File: config.mk
export PLATFORM = asap7
export DESIGN_NAME = u_ifu_fetchctrl
export DESIGN_NICKNAME = d
export VERILOG_FILES = /design/src/rtl/u_ifu_fetchctrl.sv
export SDC_FILE = /design/constraint.sdc
export NUM_CORES = 1
export LEC_CHECK = 0
export BUFFER_PORTS_ARGS = -buffer_cell BUFx2_ASAP7_75t_R
export CAP_MARGIN = 40
export CORE_ASPECT_RATIO = 1.75
export CORE_MARGIN = 3
export CORE_UTILIZATION = 40
export CORNER = TC
export CTS_CLUSTER_DIAMETER = 40
export DETAILED_ROUTE_END_ITERATION = 16
export GPL_TIMING_DRIVEN = 1
export PLACE_DENSITY = 0.81
export SETUP_SLACK_MARGIN = 2.0
export SLEW_MARGIN = 20
export SYNTH_ARGS = -nofsm -noshare
export SYNTH_HDL_FRONTEND = slang
export SYNTH_SLANG_ARGS = --single-unit
File: constraint.sdc
# times in ps, capacitances in fF
create_clock -name clk -period 300 [get_ports clk]
set_clock_uncertainty 5 [all_clocks]
set_input_delay 15 -clock clk [delete_from_list [all_inputs] [get_ports clk]]
set_output_delay 15 -clock clk [all_outputs]
set_load 5 [all_outputs]
File: src/rtl/u_ifu_fetchctrl.sv
// IFU fetch controller: issues aligned pair requests to a 1-cycle imem and feeds the IDU double-fetch port.
// Optional feature macro IFU_FETCH_HOLD_BUF_EN adds a one-pair hold buffer for back-to-back issue.
`timescale 1ns/1ps
`ifndef PC_WIDTH
`define PC_WIDTH 32
`endif
`ifndef INST_WIDTH
`define INST_WIDTH 32
`endif

module u_ifu_fetchctrl #(
  parameter int unsigned PC_W   = `PC_WIDTH,
  parameter int unsigned INST_W = `INST_WIDTH
) (
  input  logic                clk,
  input  logic                rst_n,
  input  logic                sync_start_pulse,
  input  logic [PC_W-1:0]     boot_pc,
  input  logic                bru_flush,
  input  logic [PC_W-1:0]     bru_redirect_pc,
  input  logic                dispatcher_detect_exceptions_wfi,
  input  logic                idu_ifu_instBuffer_full,
  output logic                imem_req_vld,
  output logic [PC_W-1:0]     imem_req_addr,
  input  logic                imem_rsp_vld,
  input  logic [2*INST_W-1:0] imem_rsp_data,
  output logic                ifu_idu_fetch_vld,
  output logic [INST_W-1:0]   ifu_idu_inst_0,
  output logic [INST_W-1:0]   ifu_idu_inst_1,
  output logic [PC_W-1:0]     ifu_idu_pc_0,
  output logic [PC_W-1:0]     ifu_idu_pc_1,
  output logic                ifu_idu_unalign_pc_0,
  output logic                ifu_idu_unalign_pc_1,
  output logic [1:0]          ifu_fetch_state
);

  localparam int unsigned PAIR_W = 2 * INST_W;

  typedef enum logic [1:0] {
    ST_IDLE = 2'd0,
    ST_RUN  = 2'd1,
    ST_HALT = 2'd2
  } state_e;

  state_e            state_q, state_d;
  logic [PC_W-1:0]   fetch_pc_q, fetch_pc_d;
  logic [PC_W-1:0]   inflight_pc_q, inflight_pc_d;
  logic              inflight_vld_q, inflight_vld_d;

  logic              full;
  logic              run_ok;
  logic              rsp_pending;
  logic              issue;
  logic              fetch_vld_c;
  logic [PC_W-1:0]   out_pc_c;
  logic [PC_W-1:0]   out_pc1_c;
  logic [PAIR_W-1:0] out_data_c;

  assign full        = idu_ifu_instBuffer_full;
  // Any event cycle blocks both issue and delivery while the buffer resets its pointers.
  assign run_ok      = (state_q == ST_RUN) && !sync_start_pulse &&
                       !dispatcher_detect_exceptions_wfi && !bru_flush;
  assign rsp_pending = inflight_vld_q && imem_rsp_vld;

`ifdef IFU_FETCH_HOLD_BUF_EN
  logic              hold_vld_q;
  logic [PAIR_W-1:0] hold_data_q;
  logic [PC_W-1:0]   hold_pc_q;
  logic              deliver_hold;
  logic              deliver_live;
  logic              hold_load;

  assign issue        = run_ok && !(hold_vld_q && full) && !(rsp_pending && full);
  assign deliver_hold = run_ok && hold_vld_q && !full;
  assign deliver_live = run_ok && rsp_pending && !full && !hold_vld_q;
  assign hold_load    = run_ok && rsp_pending && (full || hold_vld_q);
  assign fetch_vld_c  = deliver_hold || deliver_live;
  assign out_pc_c     = hold_vld_q ? hold_pc_q : inflight_pc_q;
  assign out_data_c   = hold_vld_q ? hold_data_q : imem_rsp_data;

  // Hold buffer: parks a returned pair while the instruction buffer is full.
  always_ff @(posedge clk or negedge rst_n) begin
    if (!rst_n) begin
      hold_vld_q  <= 1'b0;
      hold_data_q <= '0;
      hold_pc_q   <= '0;
    end else if (!run_ok) begin
      hold_vld_q  <= 1'b0;
    end else if (hold_load) begin
      hold_vld_q  <= 1'b1;
      hold_data_q <= imem_rsp_data;
      hold_pc_q   <= inflight_pc_q;
    end else if (deliver_hold) begin
      hold_vld_q  <= 1'b0;
    end
  end
`else
  // Single outstanding request; the buffer slots were reserved when it issued.
  assign issue       = run_ok && !inflight_vld_q && !full;
  assign fetch_vld_c = run_ok && rsp_pending;
  assign out_pc_c    = inflight_pc_q;
  assign out_data_c  = imem_rsp_data;
`endif

  always_ff @(posedge clk or negedge rst_n) begin
    if (!rst_n) begin
      state_q        <= ST_IDLE;
      fetch_pc_q     <= '0;
      inflight_pc_q  <= '0;
      inflight_vld_q <= 1'b0;
    end else begin
      state_q        <= state_d;
      fetch_pc_q     <= fetch_pc_d;
      inflight_pc_q  <= inflight_pc_d;
      inflight_vld_q <= inflight_vld_d;
    end
  end

  // Next state and fetch PC, in event priority order.
  always_comb begin
    state_d        = state_q;
    fetch_pc_d     = fetch_pc_q;
    inflight_pc_d  = inflight_pc_q;
    inflight_vld_d = issue;
    if (sync_start_pulse) begin
      state_d    = ST_RUN;
      fetch_pc_d = boot_pc;
    end else if (state_q == ST_RUN) begin
      if (dispatcher_detect_exceptions_wfi) begin
        state_d = ST_HALT;
      end else if (bru_flush) begin
        fetch_pc_d = bru_redirect_pc;
      end else if (issue) begin
        fetch_pc_d    = fetch_pc_q + PC_W'(8);
        inflight_pc_d = fetch_pc_q;
      end
    end
  end

  assign out_pc1_c = out_pc_c + PC_W'(4);

  assign imem_req_vld         = issue;
  assign imem_req_addr        = issue ? {fetch_pc_q[PC_W-1:2], 2'b00} : '0;
  assign ifu_idu_fetch_vld    = fetch_vld_c;
  assign ifu_idu_inst_0       = fetch_vld_c ? out_data_c[INST_W-1:0] : '0;
  assign ifu_idu_inst_1       = fetch_vld_c ? out_data_c[PAIR_W-1:INST_W] : '0;
  assign ifu_idu_pc_0         = fetch_vld_c ? out_pc_c : '0;
  assign ifu_idu_pc_1         = fetch_vld_c ? out_pc1_c : '0;
  assign ifu_idu_unalign_pc_0 = fetch_vld_c && (|out_pc_c[1:0]);
  assign ifu_idu_unalign_pc_1 = fetch_vld_c && (|out_pc1_c[1:0]);
  assign ifu_fetch_state      = state_q;

endmodule
==> impl_results.md, run 1 <==
* Gr ovfl total at 0
* First-pass DRT Iterations at 5
* Combinational power share at 0.506
* Switching share of power at 0.377
* Violated checks: setup timing
* # setup viols final at between 200 and 250
* Outcome: finished with violations
* DP Area at 115 µm²
* CTS sink count at 67
* Largest net degree at the start of global routing at 51
* DR WL/cell at slightly below 3 µm
* Clock share of power at 0.182
* DP HPWL at 2.60 mm
* Row count at 67
* CTS Buffer Depth at 2
* Vias at approximately 9.2k
* Fin crit share at 1.41
* Filler cells at approximately 680
* Gpl congestion at roughly 0.55
* Register area share after synthesis at 0.323
* GRT Total Usage at 0.102
* Hold EP: ifu_fetch_state[1]
* Post-synth top area share at 0.323
* Worst EP arrival at between 400 and 500 ps
* Slew HR at 0.714
* P&R area growth vs syn at 99.9%
* CP max-delay cell: OR5x1
* WS Path Type: reg2out
* Area of the multi-input gates at about 57 µm²
* Max incr delay on CP at around 68 ps
* Die H at about 25 µm
* Most used cell, CP: OR5x1
* CP Max Fanout at 6
* Pleak at 0.212 µW
* Switch Pwr at about 430 µW
* Hold wc startpoint: sync_start_pulse
* Synth Cell Area at 78.7 µm²
* Fin Hold WS at 2.57 ps
* Via/cell ratio at just under 7
* Path depth of the worst reg2reg path at 9
* Clock Tree Root: BUFx4
* Max Cap Viol at 0
* Number of synthesized register bits at 67
* Max VDD drop at roughly 0.0037 V
* Max Transition Viols Final at 0
* CTS tree: done
* Initial Util at 0.413
* ANT nets after route at 0
* Port Buf Inserts at about 300
* Tot Pwr at 1130 µW
* Setup WS pre-CTS at -50.3 ps
* Setup TNS at -9846 ps
* Synth area leaders: DFFASRHQNx1 32%, AND2x2 12%, NOR2x1 5.4%
* Post-synth ARST share at 1.00
* Design area at approximately 160 µm²
* Worst Setup End Kind: primary output
* Internal power at between 700 and 800 µW
* H-tree levels at 3
* Hold crit path type: in2reg
* Max Fclk at roughly 2400 MHz
* Share of cells above drive strength 1 at 0.692
* RSZ-0062 raised after global routing: true
* Reg2reg start: ifu_fetch_state[0]
* Later-pin clock latency in the skew report at between 60 and 70 ps
* Core Footprint at approximately 190 µm²
* Hold Path Depth at 4
* CTS buffer count at 9
* PwrDens at approximately 7200 nW/µm²
* Reg-to-reg setup timing slack at -19 ps
* Most common flop cell mapped by yosys: DFFASRHQNx1
* Clk pin slew, worst setup/hold paths at approximately 21 ps
* Final setup margin at -123 ps
* Drt drc at 0
* Critical path startpoint category: register
* Leading cell types in the layout, fill and taps excluded: 238 x BUFx2, 193 x BUFx6f, 100 x BUFx3
* Most common cell after layout, fill and taps aside: BUFx2
* Drt total wl at roughly 4 mm
* Crit-path cells: OR5x1 -> OR5x1 -> BUFx3 -> OR3x1 -> XOR2x2 -> AND2x4 -> BUFx6f
* Wire length of the first global-routing pass at 5.21 mm
* Post-Syn Area per Cell at ~0.13 µm²
* Area leader, netlist: DFFASRHQNx1
* Die Wd at 16.6 µm
* Area occupied by registers at between 20 and 30 µm²
* Data required, critical path at approximately 280 ps
* Synth Instances at 624
* Distinct cell type count after synthesis at 36
* Final Hold Viols at 0
* Share of power burned in registers at 0.311
* Nets at 1,349
* Boundary Pins at between 300 and 400
* Worst-Margin Slew at a little over 90 ps
* Synth warn at 1
* Minimum clock period at 423 ps
* Die ar. at ~410 µm²
* RR Endpoint: fetch_pc_q[28]
* DRT iter0 DRCs at around 180
* Number of global-route vias before repair at around 8.4k
* Ant diodes at 0
Yosys cell counts (6+ instances only):
cell	n
NOR2x1	49
INVx1	30
AO22x1	9
BUFx2	47
OA21x2	37
OR4x1	20
AND2x2	104
OA211x2	6
DFFASRHQNx1	67
OR5x1	13
NAND2x1	44
AND3x1	20
OAI22x1	7
OAI21x1	13
AOI21x1	23
OR3x1	26
AOI22x1	20
BUFx3	9
OR2x2	15
AO221x1	10
AO21x1	23
registers in the layout, summed over array words and instances, names as in the netlist:
| name | flops |
|---|---|
| ifu_fetch_state | 2 |
| fetch_pc_q | 32 |
| inflight_vld_q | 1 |
| inflight_pc_q | 32 |
timing repair:
| item | in CTS | in global routing |
|---|---|---|
| hold endpoints to repair | 48 | 0 |
| gates resized for setup | 504 | 249 |
| pin swaps | 49 | 44 |
| gates cloned | 14 | 6 |
| hold buffers | 99 | 0 |
| setup buffers | 35 | 27 |
| setup endpoints to repair | 169 | 223 |
cell families (layout without fill, tap and decap cells):
family,count (synthesis),after routing,share of synthesized area
XOR/XNOR,5,5,0.0102
AND/OR/NAND/NOR,303,304,0.350
other,2,69,0.00111
buffers and inverters,91,618,0.0784
AO/OA/AOI/OAI,156,156,0.238
flip-flops,67,67,0.323
final cells by class:
cell class              count  share of cell area
repair buffers            570               0.412
tie cells                  69              0.0192
clock buffers              16              0.0120
repair inverters            1            0.000927
multi-input cells         465               0.360
inverters                  31             0.00908
flip-flops and latches     67               0.161
well taps                 134              0.0248
power by group through the flow:
stage          Combinational, µW  Sequential [µW]  Clock, µW
3_3_place_gp                 444              353          0
3_5_place_dp                 449              355          0
6_report                     574              353        207
5_1_grt                      592              356        214
4_1_cts                      513              350        204
2_1_floorplan                270              392          0
metal layers:
| layer | wire length, µm | GRT usage | share of wire | up-vias |
|---|---|---|---|---|
| M2 | 1150 | 0.178 | 0.29 | 4847 |
| M7 | 0 | 0 | 0 | - |
| M4 | 597 | 0.0677 | 0.15 | 153 |
| M3 | 2020 | 0.209 | 0.50 | 877 |
| M1 | - | - | - | 3275 |
| M5 | 248 | 0.0461 | 0.062 | 4 |
| M6 | 0 | 0 | 0 | 2 |
metrics by stage:
step,utilization,cells
CTS,0.762,1331
global placement,0.603,1167
floorplan,-,691
finish,0.826,1353
global route,0.826,1353
detailed placement,0.603,1167
how the worst max path moves through the flow:
stage | startpoint | end | slack (ps) | cells after the start
floorplan | inflight_pc_q[11] | ifu_idu_pc_1[27] | -33 | 7
CTS | inflight_pc_q[14] | ifu_idu_pc_1[30] | -111 | 7
global placement | inflight_pc_q[14] | ifu_idu_pc_1[30] | -50 | 7
detailed placement | inflight_pc_q[13] | ifu_idu_pc_1[30] | -50 | 7
finish | inflight_pc_q[13] | ifu_idu_pc_1[22] | -123 | 7
global route | inflight_pc_q[13] | ifu_idu_pc_1[22] | -132 | 7
critical path, delay by kind of cell, from the launching register on:
family                    cells  cell delay (ps)
xor gates and xnor gates      1               39
buffers and inverters         2               45
and+or+nand+nor               4              189
DFF                           1               65
Power figures use the tool's default switching activity.
==> run 2: changes to the inputs <==
--- a/config.mk
+++ b/config.mk
@@ -8,9 +8,10 @@
 export BUFFER_PORTS_ARGS = -buffer_cell BUFx2_ASAP7_75t_R
 export CAP_MARGIN = 40
 export CORE_ASPECT_RATIO = 1.75
-export CORE_MARGIN = 3
+export CORE_MARGIN = 2
 export CORE_UTILIZATION = 40
 export CORNER = TC
+export CTS_BUF_LIST = BUFx16f_ASAP7_75t_R
 export CTS_CLUSTER_DIAMETER = 40
 export DETAILED_ROUTE_END_ITERATION = 16
 export GPL_TIMING_DRIVEN = 1
==> run 2 against run 1 <==
  * The flow still finishes with violations (setup timing)
  * Die area is 19% lower
  * Cell area is 4.7% lower
  * Sequential cell count stayed put
  * First-iteration DRC count is 26% higher
  * Worst hold slack worse by 0.99 ps
  * Critical path type unchanged
  * Critical endpoint unchanged
  * Routed wire length is 10% lower
  * Core utilization is 5.1 points lower
  * Register-to-register slack better by 4 ps
==> impl_results.md, run 2 (synthesis gave the netlist of run 1 again) <==
* Reg-to-reg setup timing slack at -15 ps
* Die ar. at approximately 330 µm²
* GRT Total Usage at 0.112
* Outcome: finished with violations
* Area occupied by registers at approximately 25 µm²
* Later-pin clock latency in the skew report at slightly below 50 ps
* Wire length of the first global-routing pass at roughly 4.6 mm
* Drt drc at 0
* Port Buf Inserts at between 200 and 300
* RR Endpoint: fetch_pc_q[27]
* Drt total wl at ~3.6 mm
* H-tree levels at 3
* CTS tree: done
* Area of the multi-input gates at 56.0 µm²
* CP max-delay cell: OR5x1
* Max Cap Viol at 0
* Critical path's top delay family: simple AND/OR/NAND/NOR gates
* Clk pin slew, worst setup/hold paths at approximately 11 ps
* Gr ovfl total at 0
* Ant diodes at 0
* CTS sink count at 67
* Gpl congestion at approximately 0.57
* Slew HR at 0.586
* Max Fclk at around 2500 MHz
* ANT nets after route at 0
* CP Max Fanout at 4
* Max Transition Viols Final at 0
* Non-Filler Instances at ~1.3k
* Path depth of the worst reg2reg path at 6
* Minimum clock period at ~400 ps
* P&R area growth vs syn at 90.5%
* Die Wd at ~15 µm
* Clock Tree Root: BUFx16f
* Worst Setup End Kind: primary output
* Pleak at between 0.2 and 0.25 µW
* Crit-path cells: OR5x1 -> OR5x1 -> BUFx3 -> OR3x1 -> XOR2x2 -> AND2x4 -> BUFx6f
* Initial Util at 0.407
* Most used cell, CP: OR5x1
* Hold EP: fetch_pc_q[21]
* First-pass DRT Iterations at 4
* Via/cell ratio at 6.96
* # setup viols final at approximately 170
* Core Footprint at 193 µm²
* Violated checks: setup timing
* Largest net degree at the start of global routing at 68
* Data required, critical path at around 280 ps
* # placed instances at about 1.2k
* Setup TNS at -7391 ps
* Hold Path Depth at 4
* DP Area at 115 µm²
* Max incr delay on CP at 65 ps
* DP HPWL at 2.30 mm
* Boundary Pins at 301
* Worst EP arrival at approximately 380 ps
* Design area at ~150 µm²
* Worst-Margin Slew at 132 ps
* Hold wc startpoint: bru_redirect_pc[21]
* Max VDD drop at 0.00462 V
* Number of global-route vias before repair at approximately 8.0k
* Nets at roughly 1.3k
* Die H at around 23 µm
* Hold crit path type: in2reg
* Reg2reg start: fetch_pc_q[3]
* Most common cell after layout, fill and taps aside: BUFx6f
* DR WL/cell at roughly 2.8 µm
* Vias at approximately 8.9k
* WS Path Type: reg2out
* Final setup margin at -99.1 ps
* CTS buffer count at 9
* Filler cells at a little over 700
* Critical path startpoint category: register
* Row count at 68
* Share of cells above drive strength 1 at 0.655
* Final Hold Viols at 0
* Fin crit share at 1.33
* Crit path buffers/inverters at 2
* PwrDens at 8130 nW/µm²
* Leading cell types in the layout, fill and taps excluded: 190 x BUFx6f, 160 x BUFx2, 110 x BUFx3
* CTS Buffer Depth at 2
* DRT iter0 DRCs at ~230
* RSZ-0062 raised after global routing: true
==> run 2: worst reg2reg max path, stage delays in order, from the launching register on <==
cell and delay, ps:
DFFASRHQNx1 61, OR4x2 53, OR4x2 62, OR5x1 65, BUFx3 26, AOI21x1 19
OAI22x1 17
==> run 2: layout make-up <==
type,count,area share
Clock buffer,9,0.0193
Clock inverter,7,0.00292
Inverter,31,0.00963
Multi-Input combinational cell,465,0.374
Sequential cell,67,0.169
Tap cell,136,0.0265
Tie cell,69,0.0201
Timing Repair Buffer,489,0.378
Timing Repair inverter,1,0.000583
==> run 2: metal layers <==
metal | track usage | wire length [µm]
M2 | 0.205 | 1070
M3 | 0.246 | 1890
M4 | 0.0428 | 391
M5 | 0.0457 | 255
M6 | 0 | 0
M7 | 0 | 0
==> run 2: timing repair <==
action | 4_1_cts | 5_1_grt
setup endpoints to repair | 178 | 183
cloned | 16 | 4
hold endpoints to repair | 80 | 2
pin swaps | 48 | 57
gates resized for setup | 386 | 314
hold buffers | 23 | 1
setup buffers | 30 | 23
==> run 2: stage by stage <==
stage	util	power, µW	hold WS, ps	worst slack (ps)
after floorplan	-	662	-11.2	-33.4
after global routing	0.775	1250	1.86	-104
after global placement	0.596	800	36.6	-48.1
after CTS	0.707	1170	0.101	-99.5
final	0.775	1220	1.58	-99.1
after detailed placement	0.596	806	37.5	-51.4
==> run 2: how the worst max path moves through the flow <==
stage                            startpoint               end  slack, ps  depth (start not counted)
after floorplan           inflight_pc_q[11]  ifu_idu_pc_1[27]        -33                          7
after global placement    inflight_pc_q[14]  ifu_idu_pc_1[28]        -48                          7
after detailed placement  inflight_pc_q[14]  ifu_idu_pc_1[28]        -51                          7
after CTS                 inflight_pc_q[10]  ifu_idu_pc_1[28]       -100                          7
after global routing      inflight_pc_q[14]  ifu_idu_pc_1[22]       -104                          7
final                     inflight_pc_q[14]  ifu_idu_pc_1[22]        -99                          7
==> run 2: report_power, final <==
group          leakage, µW  switching [µW]  total [µW]  internal (µW)
sequential          0.0120            42.9         356            313
combinational        0.185             277         530            252
clock              0.00501             122         334            212
